**src/rtl/imm_gen_stage_pkg.sv**
```systemverilog
`default_nettype none
// ============================================================================
// Module  : imm_gen_stage_pkg
// Purpose : Shared definitions for the immediate-generation pipeline stage.
//           The format one-hot bit positions, the FSM state encoding, the
//           buffered entry layout and a one-hot test helper live here.
// Ports   : none (package)
// Rev     : 1.0  initial release
// ============================================================================
package imm_gen_stage_pkg;

   // Bit positions inside the one-hot format vector from the decoder
   localparam int FMT_R = 0;
   localparam int FMT_I = 1;
   localparam int FMT_S = 2;
   localparam int FMT_B = 3;
   localparam int FMT_U = 4;
   localparam int FMT_J = 5;
   localparam int FMT_W = 6;

   // Buffer occupancy states
   typedef enum logic [1:0] {
      ST_EMPTY = 2'd0,
      ST_ONE   = 2'd1,
      ST_TWO   = 2'd2
   } state_t;

   // One buffered entry; immediate and target are resolved before storage
   typedef struct packed {
      logic [31:0]       pc;
      logic [31:0]       imm;
      logic [31:0]       target;
      logic [FMT_W-1:0]  fmt;
      logic              illegal;
   } entry_t;

   // True when exactly one bit is set (zero is not one-hot)
   function automatic logic is_onehot6(input logic [FMT_W-1:0] f);
      return (f != '0) && ((f & (f - 6'd1)) == '0);
   endfunction

endpackage
`default_nettype wire

```
**src/rtl/imm_gen_stage_imm_decode.sv**
```systemverilog
`default_nettype none
// ============================================================================
// Module  : imm_decode
// Purpose : Combinational immediate extraction for RISC-V style formats.
// Ports   : inst    in  32  instruction word
//           fmt     in   6  one-hot format [0]R [1]I [2]S [3]B [4]U [5]J
//           imm     out 32  formatted immediate (0 for R or illegal format)
//           illegal out  1  fmt is not exactly one-hot
// Rev     : 1.0  initial release
// ============================================================================
module imm_decode
   import imm_gen_stage_pkg::*;
(
   input  logic [31:0]      inst,
   input  logic [FMT_W-1:0] fmt,
   output logic [31:0]      imm,
   output logic             illegal
);

   // The opcode field never contributes to an immediate
   logic unused_opcode;
   assign unused_opcode = ^inst[6:0];

   always_comb begin
      imm     = '0;
      illegal = !is_onehot6(fmt);
      // Only a clean one-hot format selects an immediate layout
      if (!illegal) begin
         if (fmt[FMT_I]) begin
            imm = {{20{inst[31]}}, inst[31:20]};
         end else if (fmt[FMT_S]) begin
            imm = {{20{inst[31]}}, inst[31:25], inst[11:7]};
         end else if (fmt[FMT_B]) begin
            imm = {{19{inst[31]}}, inst[31], inst[7], inst[30:25], inst[11:8], 1'b0};
         end else if (fmt[FMT_U]) begin
            imm = {inst[31:12], 12'b0};
         end else if (fmt[FMT_J]) begin
            imm = {{11{inst[31]}}, inst[31], inst[19:12], inst[20], inst[30:21], 1'b0};
         end else begin
            imm = '0;
         end
      end
   end

endmodule
`default_nettype wire

```
**src/rtl/imm_gen_stage.sv**
```systemverilog
`default_nettype none
// ============================================================================
// Module  : imm_gen_stage
// Purpose : Valid/ready pipeline stage that decodes the immediate of an
//           instruction, adds it to the pc to form a branch/jump target and
//           buffers the result in an output register plus optional skid
//           register so the stage sustains one transfer per cycle.
// Ports   : i_clk, i_rst            clock, synchronous active-high reset
//           i_valid/o_ready         upstream handshake
//           i_inst, i_pc, i_format  incoming instruction, address, format
//           i_flush                 drop everything held and incoming
//           o_valid/i_ready         downstream handshake
//           o_imm, o_target, o_pc, o_format, o_illegal  output entry
// Params  : SKID  1 = two-entry buffer, 0 = single entry
// Rev     : 1.0  initial release
// ============================================================================
module imm_gen_stage
   import imm_gen_stage_pkg::*;
#(
   parameter int SKID = 1
)(
   input  logic              i_clk,
   input  logic              i_rst,
   input  logic              i_valid,
   output logic              o_ready,
   input  logic [31:0]       i_inst,
   input  logic [31:0]       i_pc,
   input  logic [FMT_W-1:0]  i_format,
   input  logic              i_flush,
   output logic              o_valid,
   input  logic              i_ready,
   output logic [31:0]       o_imm,
   output logic [31:0]       o_target,
   output logic [31:0]       o_pc,
   output logic [FMT_W-1:0]  o_format,
   output logic              o_illegal
);

   state_t state;
   state_t next_state;
   entry_t in_entry;
   entry_t out_q;
   entry_t skid_q;
   logic   load_out;
   logic   load_skid;
   logic   move_skid;
   logic   accept;
   logic   deliver;
   logic   in_illegal;
   logic   [31:0] in_imm;

   // Immediate and target are resolved on the input side so the stored
   // entry is complete one cycle after acceptance.
   imm_decode u_imm_decode (
      .inst    (i_inst),
      .fmt     (i_format),
      .imm     (in_imm),
      .illegal (in_illegal)
   );

   always_comb begin
      in_entry.pc      = i_pc;
      in_entry.imm     = in_imm;
      in_entry.target  = i_pc + in_imm;
      in_entry.fmt     = i_format;
      in_entry.illegal = in_illegal;
   end

   // Ready is a pure decode of the state register
   generate
      if (SKID != 0) begin : g_skid
         assign o_ready = (state != ST_TWO);
      end else begin : g_single
         assign o_ready = (state == ST_EMPTY);
      end
   endgenerate

   assign o_valid = (state != ST_EMPTY);
   assign accept  = i_valid && o_ready;
   assign deliver = o_valid && i_ready;

   always_comb begin
      next_state = state;
      load_out   = 1'b0;
      load_skid  = 1'b0;
      move_skid  = 1'b0;
      case (state)
         ST_EMPTY: begin
            if (accept) begin
               next_state = ST_ONE;
               load_out   = 1'b1;
            end
         end
         ST_ONE: begin
            if (accept && deliver) begin
               load_out = 1'b1;
            end else if (accept && (SKID != 0)) begin
               next_state = ST_TWO;
               load_skid  = 1'b1;
            end else if (deliver) begin
               next_state = ST_EMPTY;
            end
         end
         ST_TWO: begin
            // The skid entry is older than anything upstream, so it
            // refills the output register before new input is taken.
            if (deliver) begin
               next_state = ST_ONE;
               move_skid  = 1'b1;
            end
         end
         default: begin
            next_state = ST_EMPTY;
         end
      endcase
      if (i_flush) begin
         next_state = ST_EMPTY;
         load_out   = 1'b0;
         load_skid  = 1'b0;
         move_skid  = 1'b0;
      end
   end

   always_ff @(posedge i_clk) begin
      if (i_rst) begin
         state  <= ST_EMPTY;
         out_q  <= '0;
         skid_q <= '0;
      end else begin
         state <= next_state;
         if (load_out) begin
            out_q <= in_entry;
         end else if (move_skid) begin
            out_q <= skid_q;
         end
         if (load_skid) begin
            skid_q <= in_entry;
         end
      end
   end

   assign o_imm     = out_q.imm;
   assign o_target  = out_q.target;
   assign o_pc      = out_q.pc;
   assign o_format  = out_q.fmt;
   assign o_illegal = out_q.illegal;

endmodule
`default_nettype wire

```
**config.mk**
```make
export PLATFORM = asap7
export DESIGN_NAME = imm_gen_stage
export DESIGN_NICKNAME = d
export VERILOG_FILES = /design/src/rtl/imm_gen_stage_pkg.sv /design/src/rtl/imm_gen_stage_imm_decode.sv /design/src/rtl/imm_gen_stage.sv
export SDC_FILE = /design/constraint.sdc
export NUM_CORES = 1
export LEC_CHECK = 0
export BUFFER_PORTS_ARGS = -buffer_cell BUFx4_ASAP7_75t_R
export CORE_MARGIN = 1
export CORE_UTILIZATION = 49
export CORNER = TC
export DETAILED_ROUTE_END_ITERATION = 6
export PLACE_DENSITY = 0.8
export SYNTH_ARGS = -nofsm -noshare
export SYNTH_HDL_FRONTEND = slang
export SYNTH_SLANG_ARGS = --single-unit
```
**constraint.sdc**
```tcl
# times in ps, capacitances in fF
create_clock -name i_clk -period 780 [get_ports i_clk]
set_clock_uncertainty 10 [all_clocks]
set_input_delay 195 -clock i_clk [delete_from_list [all_inputs] [get_ports i_clk]]
set_output_delay 195 -clock i_clk [all_outputs]
set_load 2 [all_outputs]
```
==> results of run 1 <==
## power by group through the flow
stage | sequential (mW) | combinational, mW | clock (mW)
6_report | 0.335 | 0.145 | 0.253
5_1_grt | 0.335 | 0.151 | 0.266
4_1_cts | 0.335 | 0.145 | 0.254
3_5_place_dp | 0.345 | 0.144 | 0
3_3_place_gp | 0.345 | 0.143 | 0
2_1_floorplan | 0.344 | 0.111 | 0
## worst paths after layout
kind | start | to | depth (start not counted)
max | i_format[4] | o_target[31] | 13
min | skid_q[29] | skid_q[29] | 2
max reg2reg | state[0] | o_pc[21] | 6
min reg2reg | skid_q[29] | skid_q[29] | 2
## per-stage QoR
step | setup WS, ps | cell area (um2)
4_1_cts | 150 | 211
6_report | 106 | 211
2_1_floorplan | 44.1 | 191
3_3_place_gp | 52.1 | 205
3_5_place_dp | 48.7 | 205
5_1_grt | 127 | 211
## layout make-up
type | instances | area (um2)
Timing Repair Buffer | 188 | 19.4
Tap cell | 144 | 4.20
Fill cell | 1900 | 171
Clock buffer | 42 | 5.99
Multi-Input combinational cell | 1024 | 112
Inverter | 193 | 8.47
Sequential cell | 208 | 60.7
## flip-flops by register name, summed over array words and instances, names as in the netlist
signal,cells
state,2
skid_q,103
o_illegal,1
o_target,32
o_imm,32
o_format,6
o_pc,32
## logic make-up (layout without fill, tap and decap cells)
kind of cell,count (synthesis),after routing,synth area share [%]
AOI/OAI and AO/OA,490,490,30.5
and+or+nand+nor,456,456,22.1
buffers and inverters,305,423,9.29
DFF,208,208,31.8
xor gates and xnor gates,57,57,4.84
adders and majority gates,21,21,1.48
## routing by layer
| layer | part of all wire [%] | wire, um |
|---|---|---|
| M7 | 0 | 0 |
| M6 | 0 | 0 |
| M5 | 3.7 | 166 |
| M4 | 11 | 504 |
| M3 | 47 | 2130 |
| M2 | 38 | 1690 |
## critical path: cells and delay by family
kind	cells	cell delay [ps]
compound gates	5	170
simple gates	4	158
xor+xnor	2	91
buf+inv	2	77
## placed cells by master (no fill, tap or decap), types with 6 or more instances in the layout
master / netlist / final
AND2x2: 91 / 91
AND3x1: 78 / 78
AND4x1: 22 / 22
AO21x1: 92 / 92
AO221x1: 28 / 28
AO22x1: 14 / 14
AO31x2: 6 / 6
AO32x1: 12 / 12
AOI211x1: 11 / 11
AOI21x1: 24 / 24
AOI22x1: 11 / 11
BUFx2: 93 / 10
BUFx3: 6 / 11
BUFx4: 0 / 175
BUFx8: 0 / 24
DFFHQNx1: 208 / 208
INVx1: 193 / 192
MAJx2: 20 / 20
NAND2x1: 122 / 122
NAND3x1: 11 / 11
NOR2x1: 50 / 50
OA211x2: 145 / 145
OA21x2: 83 / 83
OAI21x1: 13 / 13
OAI22x1: 38 / 38
OR2x2: 34 / 34
OR3x1: 23 / 23
OR4x1: 12 / 12
XNOR2x1: 6 / 6
XNOR2x2: 32 / 32
XOR2x2: 19 / 19
==> reports/metrics.yaml, run 1 <==
power:
  power_density_mw_per_mm2: 3480
  swShare_pct: 26.8
  power_frac_seq_pct: 45.7
  p_sw_uw: 196
  p_int_uw: 537
  pwr-share-clk_pct: 34.5
  leakage_nw: 208
  combPwrFrac_pct: 19.8
  ir_drop_mv: 1.22
  p_total_uw: 734
grt:
  grtUsageTotal_pct: 11.0
  grt-ovfl-total: 0
  grt_first_pass_wirelength_um: 6840
  grt_max_degree: 110
  gr-max-usage-layer: "M2"
  grt_pass1_vias: 12900
  grtUsagem2_pct: 26.3
  m4_usage_pct: 2.63
  grt_use_m3_pct: 21.6
placement:
  gp_congestion: 0.583
  io_buffers: 172
  place_inst: 1757
  hpwl_um: 3240
synthesis:
  ys_seq_area_share_pct: 31.8
  syn_inst: 1537
  synth_area_leaders: "DFFHQNx1, OA211x2, NAND2x1"
  synth_commonest_cells: "DFFHQNx1, INVx1, OA211x2, NAND2x1, BUFx2"
  synth_most_common_cell: "DFFHQNx1"
  syn_nets: 1613
  syn_area_um2: 191
  ys_warn_count: 1
  synth_area_leader_cell: "DFFHQNx1"
  syn_area_per_cell_um2: 0.124
  async_reset_ff_share_pct: 0
  synthFlopType: "DFFHQNx1"
  ys_ff_latch: 208
  synthDistinctLibCells: 48
  synth_top_area_share_pct: 31.8
timing:
  rsz0062_at_grt: "no"
  post-route-period-util_pct: 86.5
  max_freq_ghz: 1.48
  hold_viol: 0
  hold_slack_ps: 55.8
  fin_setup_tns_ps: 0
  fin_crit_ps: 674
  drv_slew: 0
  finalSetupViolations: 0
  worst_pin_slew_ps: 230
  relSlewSlack_pct: 28.2
die:
  die_w_um: 21.7
  coreArea_um2: 382
  initial_core_util_pct: 49.9
  num_io_pins: 180
  die_area_um2: 472
  die_h_um: 21.7
  std_cell_rows: 72
clocking:
  path_clk_slew_ps: 16
  clockRootBuffer: "BUFx4"
  cts_hold_buf: 0
  postCtsSetupBuffers: 0
  cts-buffers-inserted: 26
  clkLatencyLatePin_ps: 99
  cts_tree: "done"
  htree_num_levels: 1
  cts.sinks: 208
  clockBufferDepth: 3
  cts.repair.resized: 0
layout:
  utilization_pct: 55.2
  syn_to_final_growth_pct: 10.6
  drive_above_1_share_pct: 41.0
  nNetsFinal: 1717
  layout.cells.non_filler: 1799
  antenna_cells: 0
job:
  maxCapViolations: 0
setup_path:
  worstSetupEndpointType: "flip-flop"
  critPathKind: "in2reg"
  rrSetupSlack_ps: 332
  cp_max_fo: 71
  required_ps: 860
  max_stage_delay_ps: 61
  crit_top_cell: "OA211x2"
  cp_slowest_cell: "OR4x1"
  start_kind: "primary input"
  cp_cell_sequence: "BUFx4 > XNOR2x2 > AOI211x1 > OR4x1 > BUFx6f > OA21x2 > XOR2x2 > AND4x1 > AND3x1 > NAND2x1 > AO211x2 > OA211x2 > OA211x2"
  crit_arrival_ps: 754
drt:
  wl_um: 4480
  dr.pass1.iters: 4
  drtAntennaViolNets: 0
  wire_per_inst_um: 2.49
  vias: 14700
  vias_per_cell: 8.18
  route.detailed.drc: 0
  drt-initial-drc-count: 496
outcome:
  outcome: "finished, final reports clean"
hold_path:
  hp-class: "reg2reg"
(Power assumes the default switching activity.)
==> inputs of run 2 (changes only) <==
--- a/config.mk
+++ b/config.mk
@@ -5,12 +5,14 @@
 export SDC_FILE = /design/constraint.sdc
 export NUM_CORES = 1
 export LEC_CHECK = 0
+export ABC_AREA = 1
 export BUFFER_PORTS_ARGS = -buffer_cell BUFx4_ASAP7_75t_R
 export CORE_MARGIN = 1
 export CORE_UTILIZATION = 49
 export CORNER = TC
 export DETAILED_ROUTE_END_ITERATION = 6
-export PLACE_DENSITY = 0.8
+export PLACE_DENSITY = 0.79
+export SETUP_SLACK_MARGIN = 30.0
 export SYNTH_ARGS = -nofsm -noshare
 export SYNTH_HDL_FRONTEND = slang
 export SYNTH_SLANG_ARGS = --single-unit
==> run 2 against run 1 <==
Clock power fell by 2%; sequential share of layout area fell by 1.4 points; worst setup slack improved by 76 ps.
==> reports/metrics.yaml, run 2 <==
outcome:
  outcome: "finished, final reports clean"
job:
  maxCapViolations: 0
setup_path:
  cp_max_fo: 34
  reg2reg_to: "o_target[29]"
  critPathKind: "in2reg"
  start_kind: "primary input"
  rr_worst_depth: 8
  rrSetupSlack_ps: 320
  required_ps: 846
  crit_arrival_ps: 664
  worstSetupEndpointType: "flip-flop"
  r2r-start: "state[0]"
drt:
  wire_per_inst_um: 2.33
  vias: 14500
  route.detailed.drc: 0
  drt-initial-drc-count: 224
  drtAntennaViolNets: 0
  vias_per_cell: 7.40
  dr.pass1.iters: 4
  wl_um: 4570
layout:
  layout_commonest_cell: "INVx1"
  layout_common_cells: "INVx1, DFFHQNx1, BUFx4"
  largest_reg_flops: 103
  antenna_cells: 0
  fin_area_um2: 222
  nNetsFinal: 1872
  drive_above_1_share_pct: 32.8
  syn_to_final_growth_pct: 10.9
  nFillCells: 2095
  layout.cells.non_filler: 1958
  top_register: "skid_q"
  utilization_pct: 55.1
timing:
  post-route-period-util_pct: 76.7
  worst_pin_slew_ps: 229
  rsz0062_at_grt: "no"
  drv_slew: 0
  finalSetupViolations: 0
  max_freq_ghz: 1.67
  fin_crit_ps: 598
  fin_setup_tns_ps: 0
  worst_slack_ps: 182
  relSlewSlack_pct: 28.4
  hold_viol: 0
  hold_slack_ps: 49.6
placement:
  hpwl_um: 3450
  io_buffers: 172
  post_dp_cell_area_um2: 216
  place_inst: 1917
  place_ws_ps: 98.9
  gp_congestion: 0.589
hold_path:
  hold-path-cell-count: 1
  hp-class: "reg2reg"
  holdCritStartpoint: "skid_q[7]"
  min_to: "o_target[0]"
clocking:
  path_clk_slew_ps: 16
  clockRootBuffer: "BUFx4"
  cts.repair.resized: 0
  cts.sinks: 208
  htree_num_levels: 1
  cts_hold_buf: 0
  cts_tree: "done"
  postCtsSetupBuffers: 0
  clockBufferDepth: 3
  clkLatencyLatePin_ps: 98
  cts-buffers-inserted: 25
die:
  die_area_um2: 493
  std_cell_rows: 74
  initial_core_util_pct: 49.7
  die_h_um: 22.2
  coreArea_um2: 402
  die_w_um: 22.2
  num_io_pins: 180
synthesis:
  ys_seq_area_share_pct: 30.3
  synth_area_leader_cell: "DFFHQNx1"
  synth_top_area_share_pct: 30.3
  syn_nets: 1751
  syn_area_um2: 200
  syn_inst: 1675
  synthFlopType: "DFFHQNx1"
  synth_area_leaders: "DFFHQNx1, AOI21x1, OA21x2"
  synth_commonest_cells: "INVx1, DFFHQNx1, AOI21x1, AO21x1, NOR2x1"
  synthDistinctLibCells: 36
  async_reset_ff_share_pct: 0
  synth_most_common_cell: "INVx1"
  ys_warn_count: 1
  syn_area_per_cell_um2: 0.119
  ys_ff_latch: 208
power:
  power_density_mw_per_mm2: 3290
  leakage_nw: 209
  p_total_uw: 729
  ir_drop_mv: 1.34
grt:
  grt_first_pass_wirelength_um: 7040
  grt_max_degree: 94
  grt-ovfl-total: 0
  grt_pass1_vias: 13500
  grtUsageTotal_pct: 11.2
-- run 2: changes by cell type after synthesis, moves of 67 or more --
cell,delta
NOR2x1,+82
AOI21x1,+113
OA211x2,-127
OAI21x1,+67
INVx1,+88
AND3x1,-67
-- run 2: worst max path at each step --
stage	from	endpoint	slack (ps)	cells after the start
after CTS	i_format[1]	skid_q[31]	199	17
final	i_format[1]	skid_q[31]	182	17
after detailed placement	i_format[1]	o_target[26]	99	16
after floorplan	i_format[2]	skid_q[33]	156	19
after global routing	i_format[1]	skid_q[37]	172	17
after global placement	i_format[1]	o_target[26]	102	16
-- run 2: cell type report --
| class | instances | area, um2 | share of cell area (%) |
|---|---|---|---|
| clock buffers | 38 | 5.67 | 2.56 |
| multi-input cells | 1083 | 119 | 53.6 |
| repair buffers | 188 | 19.3 | 8.70 |
| flip-flops and latches | 208 | 60.7 | 27.3 |
| inverters | 290 | 12.9 | 5.81 |
| clock inverters | 3 | 0.219 | 0.0986 |
| well taps | 148 | 4.32 | 1.94 |
-- run 2: cell families (layout without fill, tap and decap cells) --
| group | count (synthesis) | after routing | share of synthesized area (%) |
|---|---|---|---|
| compound gates | 589 | 589 | 32.2 |
| xor+xnor | 79 | 79 | 6.35 |
| fa+ha+maj | 6 | 6 | 0.430 |
| buf+inv | 384 | 519 | 10.3 |
| flops | 208 | 208 | 30.3 |
| simple gates | 409 | 409 | 20.4 |
-- run 2: power by group --
| part | switching [mW] | leakage, nW | internal [mW] |
|---|---|---|---|
| Combinational | 0.0840 | 155 | 0.0624 |
| Clock | 0.114 | 7.68 | 0.135 |
| Sequential | 0.00401 | 45.9 | 0.329 |
| Total | 0.202 | 209 | 0.527 |
-- run 2: per-layer routing --
layer | GRT usage (%) | routed length, um
M2 | 26.5 | 1710
M3 | 22.0 | 2150
M4 | 4.13 | 595
M5 | 1.95 | 115
M6 | 0 | 4
M7 | 0 | 0
-- run 2: critical path, cell delays in order --
cell	delay, ps
BUFx4	32
NOR2x1	29
NAND2x2	20
XOR2x1	29
NOR2x2	25
BUFx6f	40
NAND2x2	47
XOR2x2	42
NOR2x1	24
NAND2x1	24
NOR2x1	27
NAND2x1	15
NOR2x1	17
INVx1	15
AOI21x1	19
NOR2x1	17
AOI21x1	13
==> inputs of run 3 (changes only) <==
==> constraint.sdc (replaced) <==
# times in ps, capacitances in fF
create_clock -name i_clk -period 620 [get_ports i_clk]
set_clock_uncertainty 10 [all_clocks]
set_input_delay 155 -clock i_clk [delete_from_list [all_inputs] [get_ports i_clk]]
set_output_delay 155 -clock i_clk [all_outputs]
set_load 2 [all_outputs]
==> run 3 against run 2 <==
Via count grew 0.92%; critical path depth unchanged; sequential cell count unchanged; critical endpoint is now skid_q[35]; largest cell class unchanged; largest power group unchanged; highest routed layer is now M5.
==> reports/metrics.yaml, run 3 (synthesis gave the netlist of run 2 again) <==
power:
  power_density_mw_per_mm2: 4120
  pwr-share-clk_pct: 34.5
  ir_drop_mv: 1.55
  p_int_uw: 671
  combPwrFrac_pct: 20.2
  p_sw_uw: 255
  swShare_pct: 27.5
  power_frac_seq_pct: 45.3
  leakage_nw: 214
timing:
  worst_slack_ps: 105
  drv_slew: 0
  fin_crit_ps: 515
  finalSetupViolations: 0
  fin_setup_tns_ps: 0
  hold_viol: 0
  max_freq_ghz: 1.94
  post-route-period-util_pct: 83.1
  worst_pin_slew_ps: 254
  relSlewSlack_pct: 20.6
  rsz0062_at_grt: "no"
setup_path:
  r2r-start: "state[1]"
  cp_max_fo: 18
  crit_top_cell: "NOR2x1"
  crit_arrival_ps: 581
  required_ps: 686
  rrSetupSlack_ps: 213
  max_stage_delay_ps: 41
  cp_cell_sequence: "BUFx4 > BUFx3 > NOR3x2 > BUFx3 > NOR2x1 > AO21x1 > NAND2x2 > XOR2x2 > NOR2x1 > NAND2x1 > NOR2x1 > INVx1 > NOR2x1 > OAI21x1 > NAND2x1 > XOR2x2 > AOI21x1"
  reg2reg_to: "skid_q[41]"
  cp_slowest_cell: "BUFx3"
  critPathKind: "in2reg"
  start_kind: "primary input"
  rr_worst_depth: 7
  worstSetupEndpointType: "flip-flop"
grt:
  grt_max_degree: 94
  grtUsageTotal_pct: 11.3
  grt-ovfl-total: 0
  grt_pass1_vias: 13700
  grt_first_pass_wirelength_um: 7130
clocking:
  htree_num_levels: 1
  clockRootBuffer: "BUFx4"
  clkLatencyLatePin_ps: 98
  postCtsSetupBuffers: 0
  cts.sinks: 208
  cts.repair.resized: 0
  path_clk_slew_ps: 16
  cts_tree: "done"
  clockBufferDepth: 3
  cts_hold_buf: 0
  cts-buffers-inserted: 25
layout:
  syn_to_final_growth_pct: 12.2
  drive_above_1_share_pct: 33.8
  antenna_cells: 0
  top_register: "skid_q"
  layout_commonest_cell: "INVx1"
  nFillCells: 2094
  nNetsFinal: 1896
  layout_common_cells: "INVx1, DFFHQNx1, BUFx4"
  largest_reg_flops: 103
  layout.cells.non_filler: 1985
die:
  die_w_um: 22.2
  std_cell_rows: 74
  coreArea_um2: 402
  num_io_pins: 180
  die_h_um: 22.2
  die_area_um2: 493
  initial_core_util_pct: 49.7
drt:
  vias: 14600
  wire_per_inst_um: 2.31
  route.detailed.drc: 0
  drt-initial-drc-count: 257
  wl_um: 4590
  dr.pass1.iters: 4
  vias_per_cell: 7.36
  drtAntennaViolNets: 0
placement:
  gp_congestion: 0.596
  place_inst: 1941
  place_ws_ps: 11.2
  io_buffers: 172
  hpwl_um: 3540
hold_path:
  min_to: "o_target[0]"
  hold-path-cell-count: 1
  holdCritStartpoint: "skid_q[7]"
  hp-class: "reg2reg"
job:
  maxCapViolations: 0
outcome:
  outcome: "finished, final reports clean"
## run 3: per-stage QoR
stage	area, um2	total power, mW	util (%)	hold slack, ps
3_3_place_gp	218	0.618	54.3	48.6
4_1_cts	225	0.928	55.8	50.6
6_report	225	0.925	55.8	50.7
2_1_floorplan	200	0.573	-	46.9
5_1_grt	225	0.949	55.8	51.6
3_5_place_dp	218	0.619	54.3	50.4
## run 3: critical path: cells and delay by family
| kind | cells | cell delay, ps |
|---|---|---|
| buffers and inverters | 4 | 116 |
| and+or+nand+nor | 8 | 170 |
| AOI/OAI and AO/OA | 3 | 64 |
| xor gates and xnor gates | 2 | 70 |
## run 3: power groups by stage
stage          clock, mW  sequential, mW  combinational, mW
3_5_place_dp           0           0.432              0.187
6_report           0.319           0.419              0.187
2_1_floorplan          0           0.432              0.141
5_1_grt            0.334           0.419              0.195
4_1_cts            0.321           0.420              0.188
3_3_place_gp           0           0.432              0.185
## run 3: cell type report
type / instances / area [um2] / share of cell area [%]
inverter: 290 / 12.9 / 5.75
multi-input combinational: 1083 / 119 / 52.9
sequential: 208 / 60.7 / 27.0
clock buffer: 43 / 5.99 / 2.67
clock inverter: 1 / 0.102 / 0.0454
tap: 148 / 4.32 / 1.92
timing repair buffer: 212 / 21.8 / 9.69
## run 3: per-layer routing
layer	part of all wire, %	wire, um	global-route usage [%]
M2	38	1750	26.9
M3	48	2180	22.4
M4	11	518	3.24
M5	2.9	131	2.24
M6	0	0	0
M7	0	0	0
## run 3: worst max path at each step
| stage | startpoint | end | slack, ps |
|---|---|---|---|
| detailed placement | i_format[1] | o_target[28] | 11 |
| floorplan | i_format[2] | skid_q[33] | 36 |
| global route | i_format[1] | skid_q[35] | 95 |
| global placement | i_format[1] | o_target[28] | 14 |
| finish | i_format[1] | skid_q[35] | 105 |
| CTS | i_format[1] | skid_q[35] | 115 |
